This design was run with modified .lib files in place of the original ASAP7 PDK's. Gate delays, capacitances and power were changed (see the excerpt below), so these are not the results of the original ASAP7. The PDK's .lef, .gds and wire RC files are unchanged.

$ cat config.mk
export PLATFORM = asap7
export DESIGN_NAME = seqmul8su_ctrl_flat
export DESIGN_NICKNAME = d
export VERILOG_FILES = /design/src/rtl/seqmul8su_ctrl_if.sv /design/src/rtl/seqmul8su_ctrl.sv /design/src/flat_wrapper.sv
export SDC_FILE = /design/constraint.sdc
export NUM_CORES = 1
export LEC_CHECK = 0
export ABC_AREA = 1
export BUFFER_PORTS_ARGS = -buffer_cell BUFx2_ASAP7_75t_R
export CAP_MARGIN = 20
export CELL_PAD_IN_SITES_DETAIL_PLACEMENT = 0
export CELL_PAD_IN_SITES_GLOBAL_PLACEMENT = 1
export CORE_UTILIZATION = 46
export CORNER = TC
export DETAILED_ROUTE_END_ITERATION = 12
export PLACE_DENSITY_LB_ADDON = 0.1
export SLEW_MARGIN = 20
export SYNTH_ARGS = -nofsm -noshare
export SYNTH_HDL_FRONTEND = slang
export SYNTH_SLANG_ARGS = --single-unit
export TC_NLDM_LIB_FILES = /design/modified/asap7sc7p5t_AO_RVT_TT_nldm_211120.lib /design/modified/asap7sc7p5t_INVBUF_RVT_TT_nldm_220122.lib /design/modified/asap7sc7p5t_OA_RVT_TT_nldm_211120.lib /design/modified/asap7sc7p5t_SIMPLE_RVT_TT_nldm_211120.lib /design/modified/asap7sc7p5t_SEQ_RVT_TT_nldm_220123.lib
export TNS_END_PERCENT = 10
$ cat constraint.sdc
# times in ps, capacitances in fF
create_clock -name clk -period 1160 [get_ports clk]
set_clock_uncertainty 15 [all_clocks]
set_input_delay 232 -clock clk [delete_from_list [all_inputs] [get_ports clk]]
set_output_delay 232 -clock clk [all_outputs]
set_load 10 [all_outputs]
$ cat src/rtl/seqmul8su_ctrl_if.sv
// -----------------------------------------------------------------------------
// seqmul8su_ctrl_if
//   Bundles the operand stream, the result stream and the shared 4x4 core
//   lanes of the iterative 8x8 signed x unsigned multiplier controller.
//
//   Operand stream : in_valid, in_ready, in_s[7:0] (signed), in_u[7:0] (unsigned)
//   Result stream  : out_valid, out_ready, out_p[15:0] (signed)
//   Core lanes     : mul_s[3:0] (signed nibble), mul_u[3:0] (unsigned nibble),
//                    mul_p[7:0] (signed product returned by the core)
//
//   master : the controller's view (drives in_ready, mul_s/mul_u, out_*)
//   slave  : the surrounding datapath's view (operand source, core, consumer)
// -----------------------------------------------------------------------------
interface seqmul8su_ctrl_if;
    logic        in_valid;
    logic        in_ready;
    logic [7:0]  in_s;
    logic [7:0]  in_u;
    logic [3:0]  mul_s;
    logic [3:0]  mul_u;
    logic [7:0]  mul_p;
    logic        out_valid;
    logic        out_ready;
    logic [15:0] out_p;

    modport master (
        input  in_valid, in_s, in_u, mul_p, out_ready,
        output in_ready, mul_s, mul_u, out_valid, out_p
    );

    modport slave (
        output in_valid, in_s, in_u, mul_p, out_ready,
        input  in_ready, mul_s, mul_u, out_valid, out_p
    );
endinterface

$ cat src/rtl/seqmul8su_ctrl.sv
// -----------------------------------------------------------------------------
// seqmul8su_ctrl
//   Iterative 8x8 signed x unsigned multiplier controller. One operand pair is
//   split into nibbles and pushed through an external, fully pipelined 4x4
//   signed x unsigned core in four passes; the returned partial products are
//   corrected, shifted and accumulated into a 16-bit signed result.
//
//   Parameters
//     CORE_LAT : cycles from mul_s/mul_u presentation to a valid mul_p (0..2)
//
//   Ports
//     clk : rising-edge clock
//     rst : synchronous, active-high reset
//     bus : seqmul8su_ctrl_if.master (operand stream, result stream, core lanes)
//
//   Build option
//     SEQMUL_ZERO_SKIP_EN : when defined, steps whose s or u nibble is zero are
//                           not issued; the remaining steps issue back-to-back.
//                           Undefined (default): all four steps always issue.
// -----------------------------------------------------------------------------
module seqmul8su_ctrl #(
    parameter int CORE_LAT = 0
) (
    input  logic             clk,
    input  logic             rst,
    seqmul8su_ctrl_if.master bus
);

    typedef enum logic [1:0] {
        ST_IDLE,
        ST_ISSUE,
        ST_DRAIN,
        ST_DONE
    } state_t;

    // Travels alongside the core pipeline so each returning product knows how
    // to be corrected and where it lands in the accumulator.
    typedef struct packed {
        logic       valid;
        logic       last;   // final issued step of this operation
        logic       lo;     // step uses s_lo (needs the unsigned correction)
        logic [3:0] u_nib;  // u nibble used by the step
        logic [3:0] shift;  // 0, 4 or 8
    } tag_t;

    state_t      r_state;
    logic [7:0]  r_s;
    logic [7:0]  r_u;
    logic [15:0] r_acc;
    logic [3:0]  r_pending;     // steps still to be presented, bit n = step n
    tag_t        r_tag [0:CORE_LAT];
    logic        r_in_ready;
    logic        r_out_valid;
    logic [15:0] r_out_p;
    logic [3:0]  r_mul_s;
    logic [3:0]  r_mul_u;

    logic        w_accept;
    logic [3:0]  w_mask_in;
    logic [3:0]  w_pend;
    logic [7:0]  w_src_s;
    logic [7:0]  w_src_u;
    logic [1:0]  w_step;
    logic        w_has_step;
    logic [3:0]  w_rest;
    logic [3:0]  w_nib_s;
    logic [3:0]  w_nib_u;
    tag_t        w_issue_tag;
    tag_t        w_cap;
    logic [15:0] w_corr;
    logic [15:0] w_term;
    logic [15:0] w_term_sh;
    logic [15:0] w_acc_next;
    logic        w_cap_last;

    assign w_accept = (r_state == ST_IDLE) && r_in_ready && bus.in_valid;

    // Step n pairs s nibble n[1] with u nibble n[0]:
    // step0 (s_lo,u_lo), step1 (s_lo,u_hi), step2 (s_hi,u_lo), step3 (s_hi,u_hi).
`ifdef SEQMUL_ZERO_SKIP_EN
    assign w_mask_in = {(|bus.in_s[7:4]) & (|bus.in_u[7:4]),
                        (|bus.in_s[7:4]) & (|bus.in_u[3:0]),
                        (|bus.in_s[3:0]) & (|bus.in_u[7:4]),
                        (|bus.in_s[3:0]) & (|bus.in_u[3:0])};
`else
    assign w_mask_in = 4'hF;
`endif

    // In IDLE the first step is built straight from the incoming operands so it
    // can be presented in the cycle right after the handshake.
    assign w_pend  = (r_state == ST_IDLE) ? w_mask_in : r_pending;
    assign w_src_s = (r_state == ST_IDLE) ? bus.in_s  : r_s;
    assign w_src_u = (r_state == ST_IDLE) ? bus.in_u  : r_u;

    // NOTE: every signal written in an always_comb gets a default first, so no
    // path through the block leaves it unassigned and no latch is inferred.
    always_comb begin
        w_step = 2'd3;
        if (w_pend[0])      w_step = 2'd0;
        else if (w_pend[1]) w_step = 2'd1;
        else if (w_pend[2]) w_step = 2'd2;
    end

    assign w_has_step = |w_pend;
    assign w_rest     = w_pend & ~(4'b0001 << w_step);
    assign w_nib_s    = w_step[1] ? w_src_s[7:4] : w_src_s[3:0];
    assign w_nib_u    = w_step[0] ? w_src_u[7:4] : w_src_u[3:0];

    always_comb begin
        w_issue_tag       = '0;
        w_issue_tag.valid = 1'b1;
        w_issue_tag.last  = ~|w_rest;
        w_issue_tag.lo    = ~w_step[1];
        w_issue_tag.u_nib = w_nib_u;
        // shift = 4 * (number of high nibbles in the step)
        w_issue_tag.shift = {w_step[1] & w_step[0], w_step[1] ^ w_step[0], 2'b00};
    end

    // Product leaving the core this cycle.
    assign w_cap      = r_tag[CORE_LAT];
    assign w_cap_last = w_cap.valid && w_cap.last;

    // The core reads s_lo as signed; when its MSB is set the true unsigned value
    // is 16 larger, so the product is short by 16*u_nib.
    assign w_corr     = (w_cap.lo && r_s[3]) ? {8'd0, w_cap.u_nib, 4'd0} : 16'd0;
    assign w_term     = {{8{bus.mul_p[7]}}, bus.mul_p} + w_corr;
    assign w_term_sh  = w_term << w_cap.shift;
    assign w_acc_next = r_acc + w_term_sh;

    // NOTE: sequential state uses non-blocking assignments only, so every
    // register samples the pre-edge values regardless of statement order.
    always_ff @(posedge clk) begin
        if (rst) begin
            r_state     <= ST_IDLE;
            r_s         <= '0;
            r_u         <= '0;
            r_acc       <= '0;
            r_pending   <= '0;
            r_in_ready  <= 1'b1;
            r_out_valid <= 1'b0;
            r_out_p     <= '0;
            r_mul_s     <= '0;
            r_mul_u     <= '0;
            // NOTE: the tag delay line is reset too; its valid bits are what
            // make core products still in flight across a reset get discarded.
            for (int k = 0; k <= CORE_LAT; k++) begin
                r_tag[k] <= '0;
            end
        end else begin
            for (int k = 1; k <= CORE_LAT; k++) begin
                r_tag[k] <= r_tag[k-1];
            end

            // Nothing presented to the core unless a step is issued below.
            r_tag[0] <= '0;
            r_mul_s  <= '0;
            r_mul_u  <= '0;

            if (w_cap.valid) begin
                r_acc <= w_acc_next;
            end

            case (r_state)
                ST_IDLE: begin
                    if (w_accept) begin
                        r_s        <= bus.in_s;
                        r_u        <= bus.in_u;
                        r_acc      <= '0;
                        r_in_ready <= 1'b0;
                        r_pending  <= w_rest;
                        if (w_has_step) begin
                            r_tag[0] <= w_issue_tag;
                            r_mul_s  <= w_nib_s;
                            r_mul_u  <= w_nib_u;
                            r_state  <= ST_ISSUE;
                        end else begin
                            // Every step skipped: the product is zero.
                            r_out_p     <= '0;
                            r_out_valid <= 1'b1;
                            r_state     <= ST_DONE;
                        end
                    end
                end

                ST_ISSUE: begin
                    if (w_has_step) begin
                        r_tag[0]  <= w_issue_tag;
                        r_mul_s   <= w_nib_s;
                        r_mul_u   <= w_nib_u;
                        r_pending <= w_rest;
                    end else begin
                        r_state <= ST_DRAIN;
                    end
                    // With CORE_LAT=0 the last product returns in its own
                    // issue cycle, so DRAIN is skipped entirely.
                    if (w_cap_last) begin
                        r_out_p     <= w_acc_next;
                        r_out_valid <= 1'b1;
                        r_state     <= ST_DONE;
                    end
                end

                ST_DRAIN: begin
                    if (w_cap_last) begin
                        r_out_p     <= w_acc_next;
                        r_out_valid <= 1'b1;
                        r_state     <= ST_DONE;
                    end
                end

                ST_DONE: begin
                    if (bus.out_ready) begin
                        r_out_valid <= 1'b0;
                        r_in_ready  <= 1'b1;
                        r_state     <= ST_IDLE;
                    end
                end

                default: begin
                    r_state <= ST_IDLE;
                end
            endcase
        end
    end

    assign bus.in_ready  = r_in_ready;
    assign bus.out_valid = r_out_valid;
    assign bus.out_p     = r_out_p;
    assign bus.mul_s     = r_mul_s;
    assign bus.mul_u     = r_mul_u;

endmodule

$ cat src/flat_wrapper.sv
// flat-port wrapper written by rule: the top's interface ports become plain ports
module seqmul8su_ctrl_flat 
#(
    parameter int CORE_LAT = 0
)
  (clk, rst, bus_in_valid, bus_in_s, bus_in_u, bus_mul_p, bus_out_ready, bus_in_ready, bus_mul_s, bus_mul_u, bus_out_valid, bus_out_p);
  seqmul8su_ctrl_if bus_i ();
  input  logic clk;
  input  logic rst;
  input wire logic [$bits(bus_i.in_valid)-1:0] bus_in_valid;
  input wire logic [$bits(bus_i.in_s)-1:0] bus_in_s;
  input wire logic [$bits(bus_i.in_u)-1:0] bus_in_u;
  input wire logic [$bits(bus_i.mul_p)-1:0] bus_mul_p;
  input wire logic [$bits(bus_i.out_ready)-1:0] bus_out_ready;
  output wire logic [$bits(bus_i.in_ready)-1:0] bus_in_ready;
  output wire logic [$bits(bus_i.mul_s)-1:0] bus_mul_s;
  output wire logic [$bits(bus_i.mul_u)-1:0] bus_mul_u;
  output wire logic [$bits(bus_i.out_valid)-1:0] bus_out_valid;
  output wire logic [$bits(bus_i.out_p)-1:0] bus_out_p;
  assign bus_i.in_valid = bus_in_valid;
  assign bus_i.in_s = bus_in_s;
  assign bus_i.in_u = bus_in_u;
  assign bus_i.mul_p = bus_mul_p;
  assign bus_i.out_ready = bus_out_ready;
  assign bus_in_ready = bus_i.in_ready;
  assign bus_mul_s = bus_i.mul_s;
  assign bus_mul_u = bus_i.mul_u;
  assign bus_out_valid = bus_i.out_valid;
  assign bus_out_p = bus_i.out_p;
  seqmul8su_ctrl #(.CORE_LAT(CORE_LAT)) u_core (.clk(clk), .rst(rst), .bus(bus_i));
endmodule
$ cat asap7_excerpts/config.mk
# Excerpt of asap7/config.mk
# A value set with ?= is a default, which the design's own settings replace.
export DONT_USE_CELLS          = *x1p*_ASAP7* *xp*_ASAP7*
export DONT_USE_CELLS          += SDF* ICG*
export MIN_ROUTING_LAYER       ?= M2
export MIN_CLK_ROUTING_LAYER   ?= M4
export MAX_ROUTING_LAYER       ?= M7
$ cat asap7_excerpts/tech.lef
# Excerpt of asap7/lef/asap7_tech_1x_201209.lef
LAYER M1
  TYPE ROUTING ;
  DIRECTION VERTICAL ;
  PITCH 0.036 ;
  WIDTH 0.018 ;
END M1
LAYER M2
  TYPE ROUTING ;
  DIRECTION HORIZONTAL ;
  WIDTH 0.018 ;
  PITCH 0.045 0.036 ;
END M2
LAYER M3
  TYPE ROUTING ;
  DIRECTION VERTICAL ;
  PITCH 0.036 ;
  WIDTH 0.018 ;
END M3
LAYER M4
  TYPE ROUTING ;
  DIRECTION HORIZONTAL ;
  PITCH 0.048 ;
  WIDTH 0.024 ;
END M4
LAYER M5
  TYPE ROUTING ;
  DIRECTION VERTICAL ;
  PITCH 0.048 ;
  WIDTH 0.024 ;
END M5
LAYER M6
  TYPE ROUTING ;
  DIRECTION HORIZONTAL ;
  PITCH 0.064 ;
  WIDTH 0.032 ;
END M6
LAYER M7
  TYPE ROUTING ;
  DIRECTION VERTICAL ;
  PITCH 0.064 ;
  WIDTH 0.032 ;
  TYPE ROUTING ;
  DIRECTION VERTICAL ;
END M7
# Excerpt of asap7/lef/asap7sc7p5t_28_R_1x_220121a.lef
SITE asap7sc7p5t
  CLASS CORE ;
  SIZE 0.054 BY 0.270 ;
END asap7sc7p5t
$ cat asap7_excerpts/setRC.tcl
# Excerpt of asap7/setRC.tcl
# kohm/um and fF/um, for estimates until the routed wires are extracted.
set_layer_rc -layer M2 -resistance 4.62311E-02 -capacitance 1.84542E-01
set_layer_rc -layer M3 -resistance 3.63251E-02 -capacitance 1.53955E-01
set_layer_rc -layer M4 -resistance 2.03083E-02 -capacitance 1.89434E-01
set_layer_rc -layer M5 -resistance 1.93005E-02 -capacitance 1.71593E-01
set_layer_rc -layer M6 -resistance 1.18619E-02 -capacitance 1.76146E-01
set_layer_rc -layer M7 -resistance 1.25311E-02 -capacitance 1.47030E-01
set_wire_rc -signal -resistance 3.23151E-02 -capacitance 1.73323E-01
set_wire_rc -clock -resistance 5.13971E-02 -capacitance 1.44549E-01
$ cat asap7_excerpts/modified/cells.lib
/* modified .lib (not the original values) */
/* Excerpt of the modified library that the flow read. It holds, for a selection of cell families,
   the type with the most total area after synthesis of run 1. It also covers part of the worst
   setup path after synthesis of run 1. Delay tables are given for some arcs of that path, cut to
   the rows and columns near its slews and loads. Of an arc's conditions, only those that set its
   delay on the path are kept. Further tables are examples, with their first few index points only.
   Units and nominal conditions, the same in each file, are given once. Everything else is left out.
   */
/* /design/modified/asap7sc7p5t_AO_RVT_TT_nldm_211120.lib (modified) */
library (asap7sc7p5t_AO_RVT_TT_nldm_211120) {
  delay_model : table_lookup;
  capacitive_load_unit (1,ff);
  leakage_power_unit : "1pW";
  time_unit : "1ps";
  voltage_unit : "1V";
  input_threshold_pct_fall : 50;
  input_threshold_pct_rise : 50;
  nom_voltage : 0.7;
  output_threshold_pct_fall : 50;
  output_threshold_pct_rise : 50;
  slew_lower_threshold_pct_fall : 10;
  slew_lower_threshold_pct_rise : 10;
  slew_upper_threshold_pct_fall : 90;
  slew_upper_threshold_pct_rise : 90;
  lu_table_template (delay_template_7x7_x1) {
    variable_1 : input_net_transition;
    variable_2 : total_output_net_capacitance;
  }
  power_lut_template (power_template_7x7_x1) {
    variable_1 : input_transition_time;
    variable_2 : total_output_net_capacitance;
  }
  cell (AO21x1_ASAP7_75t_R) {
    area : 0.08748;
    pin (Y) {
      direction : output;
      function : "(A1 * A2) + (B)";
      timing () {
        related_pin : "A1";
        timing_sense : positive_unate;
        timing_type : combinational;
        cell_rise (delay_template_7x7_x1) {
          index_1 ("10, 20, 40");
          index_2 ("0.72, 1.44");
          values ( \
            "19.5619, 23.1604", \
            "21.8008, 25.4031", \
            "25.2964, 28.9603" \
          );
        }
      }
    }
    pin (A1) {
      direction : input;
      capacitance : 0.733953;
    }
    pin (A2) {
      direction : input;
      capacitance : 0.752426;
    }
    pin (B) {
      direction : input;
      capacitance : 0.753373;
    }
  }
  cell (AOI21x1_ASAP7_75t_R) {
    area : 0.11664;
    leakage_power () {
      value : 163.777;
    }
    pin (Y) {
      direction : output;
      function : "(!A1 * !B) + (!A2 * !B)";
      internal_power () {
        related_pin : "B";
        when : "(!A1 * !A2)";
        rise_power (power_template_7x7_x1) {
          index_1 ("5, 10");
          index_2 ("0.36, 0.72");
          values ( \
            "0.233364, 0.236996", \
            "0.228079, 0.232595" \
          );
        }
      }
    }
    pin (A1) {
      direction : input;
      capacitance : 1.46853;
    }
    pin (A2) {
      direction : input;
      capacitance : 1.27154;
    }
    pin (B) {
      direction : input;
      capacitance : 1.49737;
    }
  }
}
/* /design/modified/asap7sc7p5t_INVBUF_RVT_TT_nldm_220122.lib (modified) */
library (asap7sc7p5t_INVBUF_RVT_TT_nldm_211120) {
  lu_table_template (delay_template_7x7_x1) {
    variable_1 : input_net_transition;
    variable_2 : total_output_net_capacitance;
  }
  power_lut_template (power_template_7x7_x1) {
    variable_1 : input_transition_time;
    variable_2 : total_output_net_capacitance;
  }
  cell (BUFx2_ASAP7_75t_R) {
    area : 0.0729;
    leakage_power () {
      value : 188.268;
    }
    pin (Y) {
      direction : output;
      function : "A";
      timing () {
        related_pin : "A";
        timing_sense : positive_unate;
        timing_type : combinational;
        cell_rise (delay_template_7x7_x1) {
          index_1 ("5, 10");
          index_2 ("1.44, 2.88");
          values ( \
            "22.6236, 27.053", \
            "24.9984, 29.3348" \
          );
        }
      }
    }
    pin (A) {
      direction : input;
      capacitance : 0.641135;
    }
  }
  cell (INVx1_ASAP7_75t_R) {
    area : 0.04374;
    leakage_power () {
      value : 37.8575;
    }
    pin (Y) {
      direction : output;
      function : "!A";
      timing () {
        related_pin : "A";
        timing_sense : negative_unate;
        timing_type : combinational;
        cell_fall (delay_template_7x7_x1) {
          index_1 ("5, 10");
          index_2 ("0.72, 1.44");
          values ( \
            "6.24539, 8.73207", \
            "8.02154, 10.566" \
          );
        }
      }
      internal_power () {
        related_pin : "A";
        rise_power (power_template_7x7_x1) {
          index_1 ("5, 10");
          index_2 ("0.72, 1.44, 2.88");
          values ( \
            "0.0778086, 0.0798445, 0.0812198", \
            "0.0743917, 0.0763123, 0.0769005" \
          );
        }
      }
    }
    pin (A) {
      direction : input;
      capacitance : 0.681921;
    }
  }
}
/* /design/modified/asap7sc7p5t_OA_RVT_TT_nldm_211120.lib (modified) */
library (asap7sc7p5t_OA_RVT_TT_nldm_211120) {
  lu_table_template (delay_template_7x7_x1) {
    variable_1 : input_net_transition;
    variable_2 : total_output_net_capacitance;
  }
  cell (OA211x2_ASAP7_75t_R) {
    area : 0.11664;
    leakage_power () {
      value : 194.889;
    }
    pin (Y) {
      direction : output;
      function : "(A1 * B * C) + (A2 * B * C)";
    }
    pin (A1) {
      direction : input;
      capacitance : 0.746781;
    }
    pin (A2) {
      direction : input;
      capacitance : 0.790869;
    }
    pin (B) {
      direction : input;
      capacitance : 0.602532;
    }
    pin (C) {
      direction : input;
      capacitance : 0.618815;
    }
  }
  cell (OA21x2_ASAP7_75t_R) {
    area : 0.10206;
    pin (Y) {
      direction : output;
      function : "(A1 * B) + (A2 * B)";
      timing () {
        related_pin : "A1";
        timing_sense : positive_unate;
        timing_type : combinational;
        cell_rise (delay_template_7x7_x1) {
          index_1 ("20, 40");
          index_2 ("1.44, 2.88");
          values ( \
            "27.404, 31.2406", \
            "33.3059, 37.2256" \
          );
        }
      }
    }
    pin (A1) {
      direction : input;
      capacitance : 0.848667;
    }
    pin (A2) {
      direction : input;
      capacitance : 0.894883;
    }
    pin (B) {
      direction : input;
      capacitance : 0.876161;
    }
  }
}
/* /design/modified/asap7sc7p5t_SIMPLE_RVT_TT_nldm_211120.lib (modified) */
library (asap7sc7p5t_SIMPLE_RVT_TT_nldm_211120) {
  lu_table_template (delay_template_7x7_x1) {
    variable_1 : input_net_transition;
    variable_2 : total_output_net_capacitance;
  }
  cell (AND2x2_ASAP7_75t_R) {
    area : 0.08748;
    pin (Y) {
      direction : output;
      function : "(A * B)";
      timing () {
        related_pin : "B";
        timing_sense : positive_unate;
        timing_type : combinational;
        cell_fall (delay_template_7x7_x1) {
          index_1 ("10, 20");
          index_2 ("1.44, 2.88");
          values ( \
            "28.9771, 33.3333", \
            "34.1215, 38.4495" \
          );
        }
      }
    }
    pin (A) {
      direction : input;
      capacitance : 0.502659;
    }
    pin (B) {
      direction : input;
      capacitance : 0.547375;
    }
  }
  cell (AND3x1_ASAP7_75t_R) {
    area : 0.08748;
    leakage_power () {
      value : 80.608;
    }
    pin (Y) {
      direction : output;
      function : "(A * B * C)";
    }
    pin (A) {
      direction : input;
      capacitance : 0.613345;
    }
    pin (B) {
      direction : input;
      capacitance : 0.575136;
    }
    pin (C) {
      direction : input;
      capacitance : 0.574382;
    }
  }
  cell (FAx1_ASAP7_75t_R) {
    area : 0.20412;
    leakage_power () {
      value : 182.483;
    }
    pin (CON) {
      direction : output;
      function : "(!A * !B) + (!A * !CI) + (!B * !CI)";
      timing () {
        related_pin : "CI";
        timing_sense : negative_unate;
        timing_type : combinational;
        when : "(A * !B)";
        cell_fall (delay_template_7x7_x1) {
          index_1 ("160, 320");
          index_2 ("1.44, 2.88, 5.76");
          values ( \
            "89.185, 115.431, 159.659", \
            "115.666, 151.377, 210.1" \
          );
        }
      }
    }
    pin (SN) {
      direction : output;
      function : "(A * B * !CI) + (A * !B * CI) + (!A * B * CI) + (!A * !B * !CI)";
    }
    pin (A) {
      direction : input;
      capacitance : 2.19235;
    }
    pin (B) {
      direction : input;
      capacitance : 2.39605;
    }
    pin (CI) {
      direction : input;
      capacitance : 1.79335;
    }
  }
  cell (NAND2x1_ASAP7_75t_R) {
    area : 0.08748;
    leakage_power () {
      value : 88.4984;
    }
    pin (Y) {
      direction : output;
      function : "(!A) + (!B)";
      timing () {
        related_pin : "B";
        timing_sense : negative_unate;
        timing_type : combinational;
        cell_fall (delay_template_7x7_x1) {
          index_1 ("20, 40, 80, 160, 320");
          index_2 ("0.72, 1.44, 2.88, 5.76");
          values ( \
            "13.7913, 17.6969, 23.9567, 35.0806", \
            "17.42, 22.8139, 31.2756, 44.2188", \
            "21.5745, 28.8737, 40.5275, 58.119", \
            "26.0148, 35.9378, 51.928, 76.0158", \
            "29.1638, 42.8649, 64.3347, 97.4912" \
          );
        }
      }
    }
    pin (A) {
      direction : input;
      capacitance : 1.109;
    }
    pin (B) {
      direction : input;
      capacitance : 1.10917;
    }
  }
  cell (NOR2x1_ASAP7_75t_R) {
    area : 0.08748;
    leakage_power () {
      value : 69.7534;
    }
    pin (Y) {
      direction : output;
      function : "(!A * !B)";
    }
    pin (A) {
      direction : input;
      capacitance : 1.29175;
    }
    pin (B) {
      direction : input;
      capacitance : 1.31216;
    }
  }
  cell (NOR2x2_ASAP7_75t_R) {
    area : 0.1458;
    pin (Y) {
      direction : output;
      function : "(!A * !B)";
      timing () {
        related_pin : "A";
        timing_sense : negative_unate;
        timing_type : combinational;
        cell_rise (delay_template_7x7_x1) {
          index_1 ("10, 20");
          index_2 ("1.44, 2.88, 5.76");
          values ( \
            "14.3208, 18.132, 25.6193", \
            "17.4352, 21.692, 29.2359" \
          );
        }
      }
    }
    pin (A) {
      direction : input;
      capacitance : 2.49072;
    }
    pin (B) {
      direction : input;
      capacitance : 2.64557;
    }
  }
  cell (OR3x1_ASAP7_75t_R) {
    area : 0.08748;
    leakage_power () {
      value : 141.265;
    }
    pin (Y) {
      direction : output;
      function : "(A) + (B) + (C)";
    }
    pin (A) {
      direction : input;
      capacitance : 0.810367;
    }
    pin (B) {
      direction : input;
      capacitance : 0.757695;
    }
    pin (C) {
      direction : input;
      capacitance : 0.758087;
    }
  }
  cell (OR4x1_ASAP7_75t_R) {
    area : 0.10206;
    pin (Y) {
      direction : output;
      function : "(A) + (B) + (C) + (D)";
      timing () {
        related_pin : "A";
        timing_sense : positive_unate;
        timing_type : combinational;
        cell_fall (delay_template_7x7_x1) {
          index_1 ("5, 10");
          index_2 ("1.44, 2.88");
          values ( \
            "39.0677, 46.2382", \
            "39.9094, 47.1149" \
          );
        }
      }
    }
    pin (A) {
      direction : input;
      capacitance : 0.81676;
    }
    pin (B) {
      direction : input;
      capacitance : 0.756041;
    }
    pin (C) {
      direction : input;
      capacitance : 0.750454;
    }
    pin (D) {
      direction : input;
      capacitance : 0.777108;
    }
  }
  cell (XNOR2x1_ASAP7_75t_R) {
    area : 0.17496;
    pin (Y) {
      direction : output;
      function : "(A * B) + (!A * !B)";
      timing () {
        related_pin : "B";
        timing_sense : positive_unate;
        timing_type : combinational;
        when : "A";
        cell_fall (delay_template_7x7_x1) {
          index_1 ("10, 20, 40");
          index_2 ("0.72, 1.44, 2.88");
          values ( \
            "22.2443, 25.0523, 30.2245", \
            "26.3274, 29.1399, 34.2982", \
            "33.0551, 35.9195, 41.1837" \
          );
        }
      }
    }
    pin (A) {
      direction : input;
      capacitance : 1.88425;
    }
    pin (B) {
      direction : input;
      capacitance : 1.88027;
    }
  }
  cell (XOR2x2_ASAP7_75t_R) {
    area : 0.16038;
    leakage_power () {
      value : 299.119;
    }
    pin (Y) {
      direction : output;
      function : "(A * !B) + (!A * B)";
    }
    pin (A) {
      direction : input;
      capacitance : 1.14184;
    }
    pin (B) {
      direction : input;
      capacitance : 1.20532;
    }
  }
}
/* /design/modified/asap7sc7p5t_SEQ_RVT_TT_nldm_220123.lib (modified) */
library (asap7sc7p5t_SEQ_RVT_TT_nldm_220123) {
  lu_table_template (delay_template_7x7) {
    variable_1 : input_net_transition;
    variable_2 : total_output_net_capacitance;
  }
  power_lut_template (passive_power_template_7x1) {
    variable_1 : input_transition_time;
  }
  cell (DFFHQNx1_ASAP7_75t_R) {
    area : 0.2916;
    leakage_power () {
      value : 165.411;
    }
    pin (QN) {
      direction : output;
      function : "IQN";
      timing () {
        related_pin : "CLK";
        timing_sense : non_unate;
        timing_type : rising_edge;
        cell_rise (delay_template_7x7) {
          index_1 ("5, 10");
          index_2 ("0.72, 1.44");
          values ( \
            "69.3907, 76.6026", \
            "71.9447, 79.1648" \
          );
        }
      }
    }
    pin (CLK) {
      direction : input;
      capacitance : 0.66463;
      internal_power () {
        when : "(!D * !QN)";
        fall_power (passive_power_template_7x1) {
          index_1 ("5, 10");
          values ( \
            "0.659913, 0.655966" \
          );
        }
      }
    }
    pin (D) {
      direction : input;
      capacitance : 0.782351;
    }
    ff (IQN,IQNN) {
      clocked_on : "CLK";
      next_state : "!D";
    }
  }
}
Results with the modified .lib:
Word-level counts from Yosys, hierarchy flattened
Memories as Yosys holds them, arrays and structs flattened.
Cells that the tools add are included.

word-level totals
  memories = 1
  register bits = 64
  bits in writable memories = 9
  output and inout port bits = 26

operators by class
  $add $sub $neg = 2
  equal/unequal tests = 10
  multiplexer cells = 55
  shift operators = 2
  reductions and logical operators = 20
  bitwise logic cells = 5

memories
  memory        depth  bits a word  read ports  clocked after memory_dff  wr ports  line                  source
  u_core.r_tag  1      9            1           0                         2         seqmul8su_ctrl.sv:51  tag_t r_tag [0:CORE_LAT];

operator list
  operator             count
  $mux 16              6
  $mux 4               9
  $add 16x16->16       2
  $pmux 16 s2          1
  $mux 8               3
  $pmux 4 s2           3
  $mux 1               20
  $mux 9               2
  $reduce_or 9->1      2
  $mux 2               8
  $shl 16x4->16        1
  $reduce_and 4->1     3
  $ne 2x1->1 const B   4
  $pmux 2 s4           1
  $reduce_or 4->1      2
  $reduce_and 3->1     2
  $reduce_bool 2->1    3
  $and 4x4->4          1
  $eq 2x2->1 const B   2
  $logic_and 1x1->1    4
  $ne 2x2->1 const B   2
  $not 4->4            1
  $shl 1x2->4 const A  1
  $ne 3x3->1 const B   1
  other kinds (10)     10

Logic depth before layout (Yosys ltp)
Gate-level depths: netlist of run 1.

  word-level depth = 11
  gate-level depth with buffers = 17

Worst setup path before layout of run 1
Ideal clock, no wire load.

  path type = input to register
  start point = in bus_mul_p[4]
  end point = reg u_core.r_acc[12]
  path slack = 173.6 ps
  cell stages on the path = 16
  required time = 1,115.4 ps
  path buffers = 0
  arrival time = 941.8 ps
  library setup time = 29.6 ps
  cell sequence = INVx1 -> OR4x1 -> FAx1 -> FAx1 -> NAND2x1 -> OA21x2 -> AND2x2 -> NAND2x1 -> NAND2x1 -> OA21x2 -> NOR2x2 -> OA21x2 -> AO21x1 -> AOI21x1 -> XNOR2x1 -> AOI21x1

on the way
  cells in the longest elaborated chain, start to end = 6

ends and longest elaborated chain
  what                    line                   source
  start: declaration      flat_wrapper.sv:13     input wire logic [$bits(bus_i.mul_p)-1:0] bus_mul_p;
  $add 16x16->16 (*)      seqmul8su_ctrl.sv:126  assign w_term = {{8{bus.mul_p[7]}}, bus.mul_p} + w_corr;
  $shl 16x4->16 (*)       seqmul8su_ctrl.sv:127  assign w_term_sh = w_term << w_cap.shift;
  $add 16x16->16 (*)      seqmul8su_ctrl.sv:128  assign w_acc_next = r_acc + w_term_sh;
  $mux 16 (*)             seqmul8su_ctrl.sv:159  if (w_cap.valid) begin
  $mux 16                 seqmul8su_ctrl.sv:165  if (w_accept) begin
  $mux 16 (*)             seqmul8su_ctrl.sv:163  case (r_state)
  end signal: assignment  seqmul8su_ctrl.sv:160  r_acc <= w_acc_next;
  end: declaration        seqmul8su_ctrl.sv:49   logic [15:0] r_acc;

Every way passes the cells marked *; elsewhere a longest branch is shown, timed or not.
A chain may end at the register's enable or synchronous reset.

Worst setup path after layout of run 1
Same ends and word-level chain as after synthesis.

Cells and area after synthesis of run 1, for the excerpt's cell types
cells by type
  library cell                   count  total area (um^2)
  DFFHQNx1                       72     20.995
  AOI21x1                        49     5.715
  AO21x1                         54     4.724
  INVx1                          74     3.237
  NOR2x1                         35     3.062
  OA211x2                        23     2.683
  OA21x2                         25     2.552
  NAND2x1                        29     2.537
  XOR2x2                         15     2.406
  AND3x1                         16     1.400
  OR3x1                          16     1.400
  FAx1                           6      1.225
  BUFx2                          14     1.021
  AND2x2                         9      0.787
  NOR2x2                         4      0.583
  XNOR2x1                        3      0.525
  OR4x1                          2      0.204
  types not in the excerpt (17)  42     5.147
  all cells                      488    60.201

Cell delays on the worst setup path before layout of run 1
Ideal clock, no wire load.

start of the path
  path type = input to register
  arrival at the input port = 232.0 ps

arc by arc
  library cell  arc        edges         input slew (ps)  fanout  load (fF)  cell delay (ps)
  INVx1         A to Y     rise to fall  0.0              1       0.81       4.8
  OR4x1         A to Y     fall to fall  6.7              1       1.79       41.1
  FAx1          CI to CON  fall to rise  24.6             3       5.39       108.6
  FAx1          CI to CON  rise to fall  195.2            2       3.72       137.2
  FAx1          CON to SN  fall to rise  167.9            2       2.00       98.5
  NAND2x1       B to Y     rise to fall  160.4            1       0.86       28.0
  OA21x2        B to Y     fall to fall  42.6             3       1.82       31.5
  AND2x2        B to Y     fall to fall  14.9             1       1.11       30.5
  NAND2x1       B to Y     fall to rise  12.7             3       2.67       25.8
  NAND2x1       B to Y     rise to fall  42.8             2       1.89       25.9
  OA21x2        A1 to Y    fall to fall  30.7             1       2.49       34.6
  NOR2x2        A to Y     fall to rise  17.9             2       2.15       18.8
  OA21x2        A1 to Y    rise to rise  30.7             2       2.01       32.1
  AO21x1        A1 to Y    rise to rise  15.9             1       1.27       23.6
  AOI21x1       A2 to Y    rise to fall  17.3             1       1.88       15.3
  XNOR2x1       B to Y     fall to fall  28.7             2       2.54       36.1
  AOI21x1       A2 to Y    fall to rise  28.3             1       0.78       17.3

at the end point
  arrival time = 941.8 ps
  required time = 1,115.4 ps
  path slack = 173.6 ps

Results with the modified .lib:
==> metrics.cfg, run 1 <==
[clock_tree]
cts_tree=built
cts_buffers=9
cts_root_buf=BUFx4
clk_pin_slew_ps=41
hold_buffers=0
htree_levels=3
cts_setup_buffers=0
cts_resized=0
cts_sinks=72
cts_buffer_depth=2
clock_latency_ps=95

[sta]
rsz0062_at_grt=no
slew_violations=0
max_clock_freq_ghz=1.05
slew_headroom_pct=30.7
fin_crit_sh_pct=82.3
finalHoldWorstSlack_ps=63.7
hold_violations=0
fin_crit_ps=954
fin_tns_setup_ps=0
worst-slew-pin-transition_ps=222
setup_viol=0

[floorplan]
die_w_um=13.4
start_util_pct=46.6
core_area_um2=129
rows=42
die_h_um=13.4
design.die.area_um2=181
pin_count=54

[routing]
viasPerCell=6.46
dr.pass1.iters=4
post-route-drc-count=0
wirelength_um=1110
drt-initial-drc-count=78
vias=4038
m4_length_um=55
wl_m3_um=623
wl_m2_um=394
wl_per_cell_um=1.77
ant_nets=0

[grt]
grt_pass1_wl_um=1840
grt_pass1_vias=4042
grt_overflow=0
grt_max_degree=32
track_usage_pct=8.05

[setup_path]
cp.arrival_ps=1008
crit_required_ps=1214
crit_path_start_kind=primary input
worstReg2RegEnd=u_core.r_acc[12]$_SDFF_PP0_
critPathMaxFanout=3
worstPathCellList=BUFx2 > INVx1 > OR4x1 > FAx1 > FAx1 > NAND2x1 > OA21x2 > AND2x2 > NAND2x1 > NAND2x1 > OA21x2 > NOR2x2 > OA21x2 > AO21x1 > AOI21x1 > XNOR2x1 > AOI21x1
critPathMaxStageDelay_ps=251
crit_start=bus_mul_p[4]
critPathKind=in2reg
critPathSlowestCell=FAx1
reg2reg_slack_ps=236
r2r_start=u_core.r_s[3]$_SDFFE_PP0P_
reg2regPathDepth=15
cp-end-kind=register

[power]
p_comb_share_pct=48.7
seqPwrFrac_pct=36.2
swShare_pct=46.7
p_leak_nw=59.0
p_sw_w=0.000174
pwr-share-clk_pct=15.1
internal_power_w=0.000198
power_density_nw_per_um2=5520
peakVddDrop_uv=1500

[placed_design]
placed_area_um2=65.3
place.gp.congestion=0.542
port-buffer-count=53
post-dp-hpwl_um=871

[flow_run]
drv_cap=0

[layout]
n_fill_cell=748
final_net_count=570
syn_to_final_growth_pct=11.7
n_antenna_cell=0
drive_gt1_share_pct=31.2
design_area_um2=67.2

[yosys]
synthCells=488
synth_nets=522
syn_area_um2=60.2
yosys_warnings=1
ys_types=34
synth.yosys.seq_area_share_pct=34.9
synth.avg_cell_area_um2=0.123
ys_seq_elements=72

[hold_path]
whs_path_depth=1
min_from=u_core.bus.out_p[2]$_SDFFE_PP0P_
hp-class=reg2reg
hold_end=u_core.bus.out_p[2]$_SDFFE_PP0P_

[status]
status=finished clean

registers in the layout, summed over array words and instances, names as in the netlist, 3 cells and up:
register          cells
u_core.r_s            8
u_core.bus.mul_s      4
u_core.r_u            8
u_core.bus.out_p     16
u_core.r_pending      3
u_core.bus.mul_u      4
u_core.r_acc         16
u_core.r_tag          9
cell usage after synthesis:
master     n  area [um2]
INVx1     74        3.24
DFFHQNx1  72        21.0
AO21x1    54        4.72
AOI21x1   49        5.72
NOR2x1    35        3.06
NAND2x1   29        2.54
OA21x2    25        2.55
OA211x2   23        2.68
AND3x1    16        1.40
OR3x1     16        1.40
XOR2x2    15        2.41
BUFx2     14        1.02
OAI21x1   10        1.17
AND2x2     9       0.787
FAx1       6        1.22
BUFx3      5       0.437
INVx2      4       0.233
NOR2x2     4       0.583
XNOR2x2    4       0.642
NAND2x2    3       0.437
OR3x2      3       0.306
XNOR2x1    3       0.525
NAND3x1    2       0.321
OR2x2      2       0.175
OR4x1      2       0.204
AND2x4     1       0.146
AO221x1    1       0.146
AO31x2     1       0.233
AOI22x1    1       0.146
BUFx6f     1       0.146
OAI22x1    1       0.146
OR2x6      1       0.175
OR4x2      1       0.117
XOR2x1     1       0.175
cell families (layout without fill, tap and decap cells):
kind of cell / Yosys count / after routing / share of synthesized area, %
xor gates and xnor gates: 23 / 23 / 6.22
buffers and inverters: 98 / 151 / 8.43
adders and majority gates: 6 / 6 / 2.03
DFF: 72 / 72 / 34.9
AOI/OAI and AO/OA: 165 / 165 / 29.1
and+or+nand+nor: 124 / 124 / 19.4
final cells by class:
cell class | instances | area (um2) | area share, %
Multi-Input combinational cell | 318 | 34.1 | 50.8
Sequential cell | 72 | 21.0 | 31.2
Timing Repair Buffer | 57 | 4.21 | 6.27
Inverter | 78 | 3.47 | 5.16
Tap cell | 84 | 2.45 | 3.64
Clock inverter | 7 | 1.05 | 1.56
Clock buffer | 9 | 0.919 | 1.37
cell usage in the layout, fill, tap and decap left out, drive strengths merged, types with 19 or more instances in the layout:
master and n:
AO21 54, AOI21 49, BUF 66, DFFHQN 72
INV 83, NAND2 32, NOR2 39, OA21 25
OA211 23, OR3 19
per-layer routing:
metal	vias up	part of all wire (%)	track usage [%]
M2	2180	36	14.9
M4	40	5.0	2.82
M5	0	3.2	2.25
M6	0	0	0
M7	-	0	0
M3	133	56	18.7
M1	1685	-	-
how the worst max path moves through the flow:
stage | end | slack [ps] | depth (start not counted)
finish | u_core.r_acc[12]$_SDFF_PP0_ | 206 | 17
global route | u_core.r_acc[12]$_SDFF_PP0_ | 179 | 17
CTS | u_core.r_acc[12]$_SDFF_PP0_ | 204 | 17
detailed placement | u_core.bus.out_p[12]$_SDFFE_PP0P_ | 106 | 17
global placement | u_core.bus.out_p[12]$_SDFFE_PP0P_ | 119 | 17
floorplan | u_core.r_acc[12]$_SDFF_PP0_ | 174 | 16
power groups by stage:
stage	combinational (W)	sequential (W)	clock [W]
2_1_floorplan	0.000168	0.000134	0
3_3_place_gp	0.000181	0.000139	0
3_5_place_dp	0.000181	0.000139	0
4_1_cts	0.000182	0.000135	0.0000570
5_1_grt	0.000189	0.000136	0.0000595
6_report	0.000181	0.000134	0.0000560
stage by stage:
| step | setup slack [ps] | instances | utilization (%) | total power, W |
|---|---|---|---|---|
| global placement | 119 | 609 | 50.5 | 0.000320 |
| floorplan | 174 | 488 | - | 0.000302 |
| detailed placement | 106 | 609 | 50.5 | 0.000321 |
| finish | 206 | 625 | 52.0 | 0.000371 |
| CTS | 204 | 625 | 52.0 | 0.000374 |
| global route | 179 | 625 | 52.0 | 0.000384 |
worst max-delay path, delay by kind of cell:
kind	cells	cell delay [ps]
compound gates	6	161
fa+ha+maj	2	362
xor+xnor	1	37
simple gates	6	182
buf+inv	2	32
Note: power is estimated with default switching activity, not from simulation.
==> run 2: changes to the inputs <==
--- a/config.mk
+++ b/config.mk
@@ -5,12 +5,12 @@
 export SDC_FILE = /design/constraint.sdc
 export NUM_CORES = 1
 export LEC_CHECK = 0
-export ABC_AREA = 1
+export ABC_AREA = 0
 export BUFFER_PORTS_ARGS = -buffer_cell BUFx2_ASAP7_75t_R
 export CAP_MARGIN = 20
 export CELL_PAD_IN_SITES_DETAIL_PLACEMENT = 0
 export CELL_PAD_IN_SITES_GLOBAL_PLACEMENT = 1
-export CORE_UTILIZATION = 46
+export CORE_UTILIZATION = 42
 export CORNER = TC
 export DETAILED_ROUTE_END_ITERATION = 12
 export PLACE_DENSITY_LB_ADDON = 0.1
==> constraint.sdc (replaced) <==
# times in ps, capacitances in fF
create_clock -name clk -period 795 [get_ports clk]
set_clock_uncertainty 15 [all_clocks]
set_input_delay 159 -clock clk [delete_from_list [all_inputs] [get_ports clk]]
set_output_delay 159 -clock clk [all_outputs]
set_load 10 [all_outputs]
Results with the modified .lib:
==> run 2 against run 1 <==
Effect of this change:
- the run now ends with setup timing unresolved
- non-clock buffer count rose by 40
- cell count is 9.6% higher
- hold slack gained 6.6 ps
- critical endpoint is now u_core.bus.out_p[14]$_SDFFE_PP0P_
==> metrics.cfg, run 2 <==
[status]
status=complete, but fails checks
violations=setup timing

[placed_design]
dp_cells=668
post-dp-hpwl_um=940
place.gp.congestion=0.531
placed_area_um2=72.8
port-buffer-count=53

[sta]
hold_violations=0
fin_crit_ps=922
worst-slew-pin-transition_ps=199
max_clock_freq_ghz=1.08
slew_violations=0
setup_viol=14
slew_headroom_pct=37.9
rsz0062_at_grt=yes
fin_crit_sh_pct=116
finalHoldWorstSlack_ps=70.3
worst_slack_ps=-127

[grt]
grt_max_degree=36
track_usage_pct=7.46
grt_overflow=0
grt_pass1_vias=4348
grt_pass1_wl_um=2010

[yosys]
synth_nets=547
async_reset_ff_share_pct=0
yosys_warnings=1
ys_types=41
syn_area_um2=64.7
synth_common_cells=DFFHQNx1 (72), INVx1 (64), NAND2x1 (57)
synth_area_leader_cell=DFFHQNx1
synth.most_common_cell=DFFHQNx1
ys.flop_type=DFFHQNx1
synthCells=513
synth_top_cell_area_share_pct=32.5
synth.area.top_cells=DFFHQNx1 (32%), OA211x2 (8.7%), NAND2x1 (7.7%)
ys_seq_elements=72
synth.avg_cell_area_um2=0.126
synth.yosys.seq_area_share_pct=32.5

[floorplan]
rows=45
design.die.area_um2=208
core_area_um2=150
die_w_um=14.4
die_h_um=14.4
start_util_pct=43.1
pin_count=54

[power]
peakVddDrop_uv=1750
power_w=0.000528
power_density_nw_per_um2=7050
p_leak_nw=71.2

[setup_path]
crit_required_ps=852
critPathMaxFanout=3
reg2regPathDepth=17
cp.arrival_ps=979
crit_path_start_kind=register
critPathKind=reg2reg
cp-end-kind=register
r2r_start=u_core.r_tag[0][0]$_SDFF_PN0_
reg2reg_slack_ps=-127
worstReg2RegEnd=u_core.bus.out_p[14]$_SDFFE_PP0P_

[hold_path]
hold_end=u_core.r_state[1]$_SDFFE_PP0P_
hp-class=in2reg
min_from=bus_out_ready
whs_path_depth=2

[clock_tree]
cts_buffers=9
cts_root_buf=BUFx4
clock_latency_ps=94
cts_buffer_depth=2
clk_pin_slew_ps=39
hold_buffers=0
cts_tree=built
htree_levels=3
cts_sinks=72

[routing]
viasPerCell=6.71
drt-initial-drc-count=118
dr.pass1.iters=3
wl_m3_um=627
post-route-drc-count=0
ant_nets=0
m4_length_um=71
wirelength_um=1230
vias=4594
wl_per_cell_um=1.80
wl_m2_um=498

[layout]
design_area_um2=74.9
mostFrequentLayoutCells=DFFHQNx1 (72), INVx1 (64), NAND2x1 (56)
n_antenna_cell=0
final_net_count=625
drive_gt1_share_pct=44.2
syn_to_final_growth_pct=15.7
finalNonFillerCells=685
final_common_cell=DFFHQNx1

[flow_run]
drv_cap=0

-- run 2: metal layers --
metal / up-vias / GRT usage, % / share of wire (%)
M7: - / 0 / 0
M6: 0 / 0 / 0
M5: 0 / 2.63 / 2.9
M4: 37 / 2.31 / 5.8
M3: 165 / 15.4 / 51
M2: 2498 / 15.8 / 40
M1: 1894 / - / -
-- run 2: critical path, cell delays in order, from the launching register on --
cell and delay (ps):
DFFHQNx1 94, AND2x4 48, NAND2x2 20, OR2x2 28, FAx1 47, MAJx2 78
MAJx2 60, FAx1 46, INVx1 32, FAx1 64, INVx1 23, MAJx2 58
MAJx2 55, MAJx2 58, AO21x1 36, OR5x1 66, AND5x1 50, AOI211x1 19
-- run 2: area by class of cell --
class / instances / area [um2]
inverter: 65 / 2.86
tap: 90 / 2.62
sequential: 72 / 21.0
multi-input combinational: 346 / 38.8
timing repair buffer: 97 / 7.77
fill: 812 / 75.4
clock inverter: 6 / 0.933
clock buffer: 9 / 0.919
-- run 2: logic make-up (layout without fill, tap and decap cells) --
kind of cell	after synthesis	count (layout)	synth area share, %
adder cells (fa/ha/maj)	18	18	4.33
XOR/XNOR	22	22	5.45
flip-flops	72	72	32.5
buffers and inverters	95	177	7.82
AO/OA/AOI/OAI	146	146	26.8
AND/OR/NAND/NOR	160	160	23.1
-- run 2: worst max-delay path by stage --
stage / start / endpoint / slack, ps / cells past startpoint
floorplan: u_core.r_tag[0][0]$_SDFF_PN0_ / u_core.bus.out_p[14]$_SDFFE_PP0P_ / -225 / 18
global placement: bus_mul_p[0] / u_core.r_acc[14]$_SDFF_PP0_ / -191 / 17
detailed placement: bus_mul_p[0] / u_core.r_acc[14]$_SDFF_PP0_ / -201 / 17
CTS: u_core.r_tag[0][0]$_SDFF_PN0_ / u_core.bus.out_p[14]$_SDFFE_PP0P_ / -136 / 17
global route: u_core.r_tag[0][0]$_SDFF_PN0_ / u_core.bus.out_p[14]$_SDFFE_PP0P_ / -167 / 17
finish: u_core.r_tag[0][0]$_SDFF_PN0_ / u_core.bus.out_p[14]$_SDFFE_PP0P_ / -127 / 17
-- run 2: through the flow --
step           setup slack (ps)  setup TNS [ps]  utilization [%]
6_report                   -127           -1091             49.8
5_1_grt                    -167           -1529             49.8
4_1_cts                    -136           -1187             49.8
3_5_place_dp               -201           -2191             48.5
3_3_place_gp               -191           -2110             48.5
2_1_floorplan              -225           -2219                -
-- run 2: repair_timing --
| action | 4_1_cts | 5_1_grt |
|---|---|---|
| setup endpoints to repair | 14 | 17 |
| resized for setup | 0 | 0 |
| endpoints found under the hold margin | 0 | 0 |
| pin swaps | 11 | 10 |
| setup buffers | 2 | 0 |
-- run 2: power by group --
part,total [W],internal (W),switching (W)
registers,0.000196,0.000168,0.0000277
logic,0.000254,0.000103,0.000151
clock network,0.0000781,0.0000260,0.0000521
==> run 3: changes to the inputs <==
--- a/config.mk
+++ b/config.mk
@@ -10,8 +10,9 @@
 export CAP_MARGIN = 20
 export CELL_PAD_IN_SITES_DETAIL_PLACEMENT = 0
 export CELL_PAD_IN_SITES_GLOBAL_PLACEMENT = 1
-export CORE_UTILIZATION = 42
+export CORE_UTILIZATION = 43
 export CORNER = TC
+export CTS_BUF_LIST = BUFx8_ASAP7_75t_R
 export DETAILED_ROUTE_END_ITERATION = 12
 export PLACE_DENSITY_LB_ADDON = 0.1
 export SLEW_MARGIN = 20
==> constraint.sdc (replaced) <==
# times in ps, capacitances in fF
create_clock -name clk -period 795 [get_ports clk]
set_clock_uncertainty 15 [all_clocks]
set_input_delay 159 -clock clk [delete_from_list [all_inputs] [get_ports clk]]
set_output_delay 159 -clock clk [all_outputs]
set_load 2 [all_outputs]
Results with the modified .lib:
==> run 3 against run 2 <==
Effect of this change:
- the run still ends with setup timing unresolved
- maximum frequency shrank 0.35%
- non-clock buffer count unchanged
- flip-flop and latch count is the same
- hold slack better by 16 ps
- via count shrank 0.48%
- register-to-register slack lost 3 ps
- sequential power is essentially flat
- highest routed layer unchanged
==> metrics.cfg, run 3 (synthesis gave the netlist of run 2 again) <==
[status]
status=complete, but fails checks
violations=setup timing

[floorplan]
design.die.area_um2=203
die_h_um=14.3
die_w_um=14.3
pin_count=54
core_area_um2=148
start_util_pct=43.6
rows=45

[setup_path]
cp-end-kind=register
crit_top_cell=MAJx2
crit_path_start_kind=register
crit_start=u_core.r_tag[0][1]$_SDFF_PN0_
crit_required_ps=839
cp_top_family=adder cells
crit_buf_inv=2
reg2reg_slack_ps=-130
cp.arrival_ps=969
critPathMaxFanout=3
worstPathCellList=AND2x4 > NAND2x2 > OR2x2 > FAx1 > MAJx2 > MAJx2 > FAx1 > INVx1 > FAx1 > INVx1 > MAJx2 > MAJx2 > MAJx2 > AO21x1 > OR5x1 > AND5x1 > AOI211x1
r2r_start=u_core.r_tag[0][1]$_SDFF_PN0_
critPathMaxStageDelay_ps=90
critPathSlowestCell=DFFHQNx1
critPathKind=reg2reg

[layout]
final_net_count=625
drive_gt1_share_pct=44.3
n_antenna_cell=0
design_area_um2=76.5
mostFrequentLayoutCells=DFFHQNx1 (72), INVx1 (64), NAND2x1 (56)
syn_to_final_growth_pct=18.2
final_common_cell=DFFHQNx1
finalNonFillerCells=686

[power]
power_density_nw_per_um2=7220
swShare_pct=42.1
p_sw_w=0.000232
peakVddDrop_uv=1500
p_comb_share_pct=44.2
seqPwrFrac_pct=35.3
internal_power_w=0.000320
pwr-share-clk_pct=20.5
p_leak_nw=73.1

[flow_run]
drv_cap=0

[clock_tree]
htree_levels=3
clk_pin_slew_ps=28
cts_sinks=72
clock_latency_ps=80
cts_buffers=9
cts_root_buf=BUFx8
cts_buffer_depth=2
cts_tree=built

[placed_design]
post-dp-hpwl_um=963
port-buffer-count=53
placed_area_um2=73.0
dp_cells=670
place.gp.congestion=0.555
dp_slack_ps=-200

[hold_path]
min_from=u_core.bus.out_p[11]$_SDFFE_PP0P_
hp-class=reg2reg

[routing]
ant_nets=0
viasPerCell=6.66
drt-initial-drc-count=92
wl_per_cell_um=1.86
wirelength_um=1280
vias=4572
dr.pass1.iters=3
post-route-drc-count=0

[grt]
grt_pass1_vias=4327
grt_pass1_wl_um=2050
grt_overflow=0
grt_max_degree=29
track_usage_pct=7.74

[sta]
rsz0062_at_grt=yes
worst-slew-pin-transition_ps=203
slew_headroom_pct=36.7
worst_slack_ps=-130
fin_tns_setup_ps=-1205
max_clock_freq_ghz=1.08
setup_viol=14
finalHoldWorstSlack_ps=85.9
fin_crit_ps=925
fin_crit_sh_pct=116
slew_violations=0
hold_violations=0

[run 3: cell types whose count changed in the layout (fill, tap and decap cells not counted), moves of 2 or more]
| cell | change |
|---|---|
| CKINVDCx6p67 | +3 |
| BUFx4 | -9 |
| BUFx8 | +9 |
| CKINVDCx8 | +2 |
| INVx2 | -2 |
| CKINVDCx5p33 | -2 |
[run 3: cell type report]
class,instances,area [um2]
sequential,72,21.0
clock inverter,7,1.90
inverter,65,2.86
tap,90,2.62
fill,798,71.8
clock buffer,9,1.57
multi-input combinational,346,38.8
timing repair buffer,97,7.77
[run 3: worst paths after layout]
| kind | endpoint | depth (start not counted) |
|---|---|---|
| worst max-delay path | u_core.bus.out_p[14]$_SDFFE_PP0P_ | 17 |
| worst min-delay path | u_core.bus.out_p[11]$_SDFFE_PP0P_ | 2 |
| worst max register to register | u_core.bus.out_p[14]$_SDFFE_PP0P_ | 17 |
| worst min register to register | u_core.bus.out_p[11]$_SDFFE_PP0P_ | 2 |
[run 3: power groups by stage]
stage	Clock [W]	Combinational [W]	Sequential (W)
2_1_floorplan	0	0.000216	0.000191
3_3_place_gp	0	0.000243	0.000201
3_5_place_dp	0	0.000244	0.000201
4_1_cts	0.000115	0.000245	0.000195
5_1_grt	0.000119	0.000256	0.000197
6_report	0.000113	0.000244	0.000195
[run 3: repair_timing]
item / CTS / global route
hold buffers: 0 / 0
resized for setup: 0 / 0
setup buffers: 0 / 0
pin swaps: 7 / 0
setup endpoints to repair: 16 / 16
[run 3: worst register-to-register path, stage delays in order (launching register included)]
cell and delay (ps):
DFFHQNx1 90, AND2x4 48, NAND2x2 20, OR2x2 28, FAx1 42, MAJx2 78, MAJx2 60, FAx1 47
INVx1 31, FAx1 81, INVx1 27, MAJx2 61, MAJx2 57, MAJx2 61, AO21x1 37, OR5x1 57
AND5x1 45, AOI211x1 20
[run 3: per-layer routing]
layer  vias to the layer above  global-route usage [%]  wire length [um]
M3                         131                    15.9               637
M5                           0                    2.85                40
M6                           0                       0                 0
M7                           -                       0                 0
M2                        2505                    16.5               531
M1                        1895                       -                 -
M4                          41                    2.35                69
[run 3: metrics by stage]
| stage | power, W | utilization, % |
|---|---|---|
| floorplan | 0.000407 | - |
| global placement | 0.000444 | 49.2 |
| detailed placement | 0.000445 | 49.2 |
| CTS | 0.000556 | 51.6 |
| global route | 0.000572 | 51.6 |
| finish | 0.000552 | 51.6 |
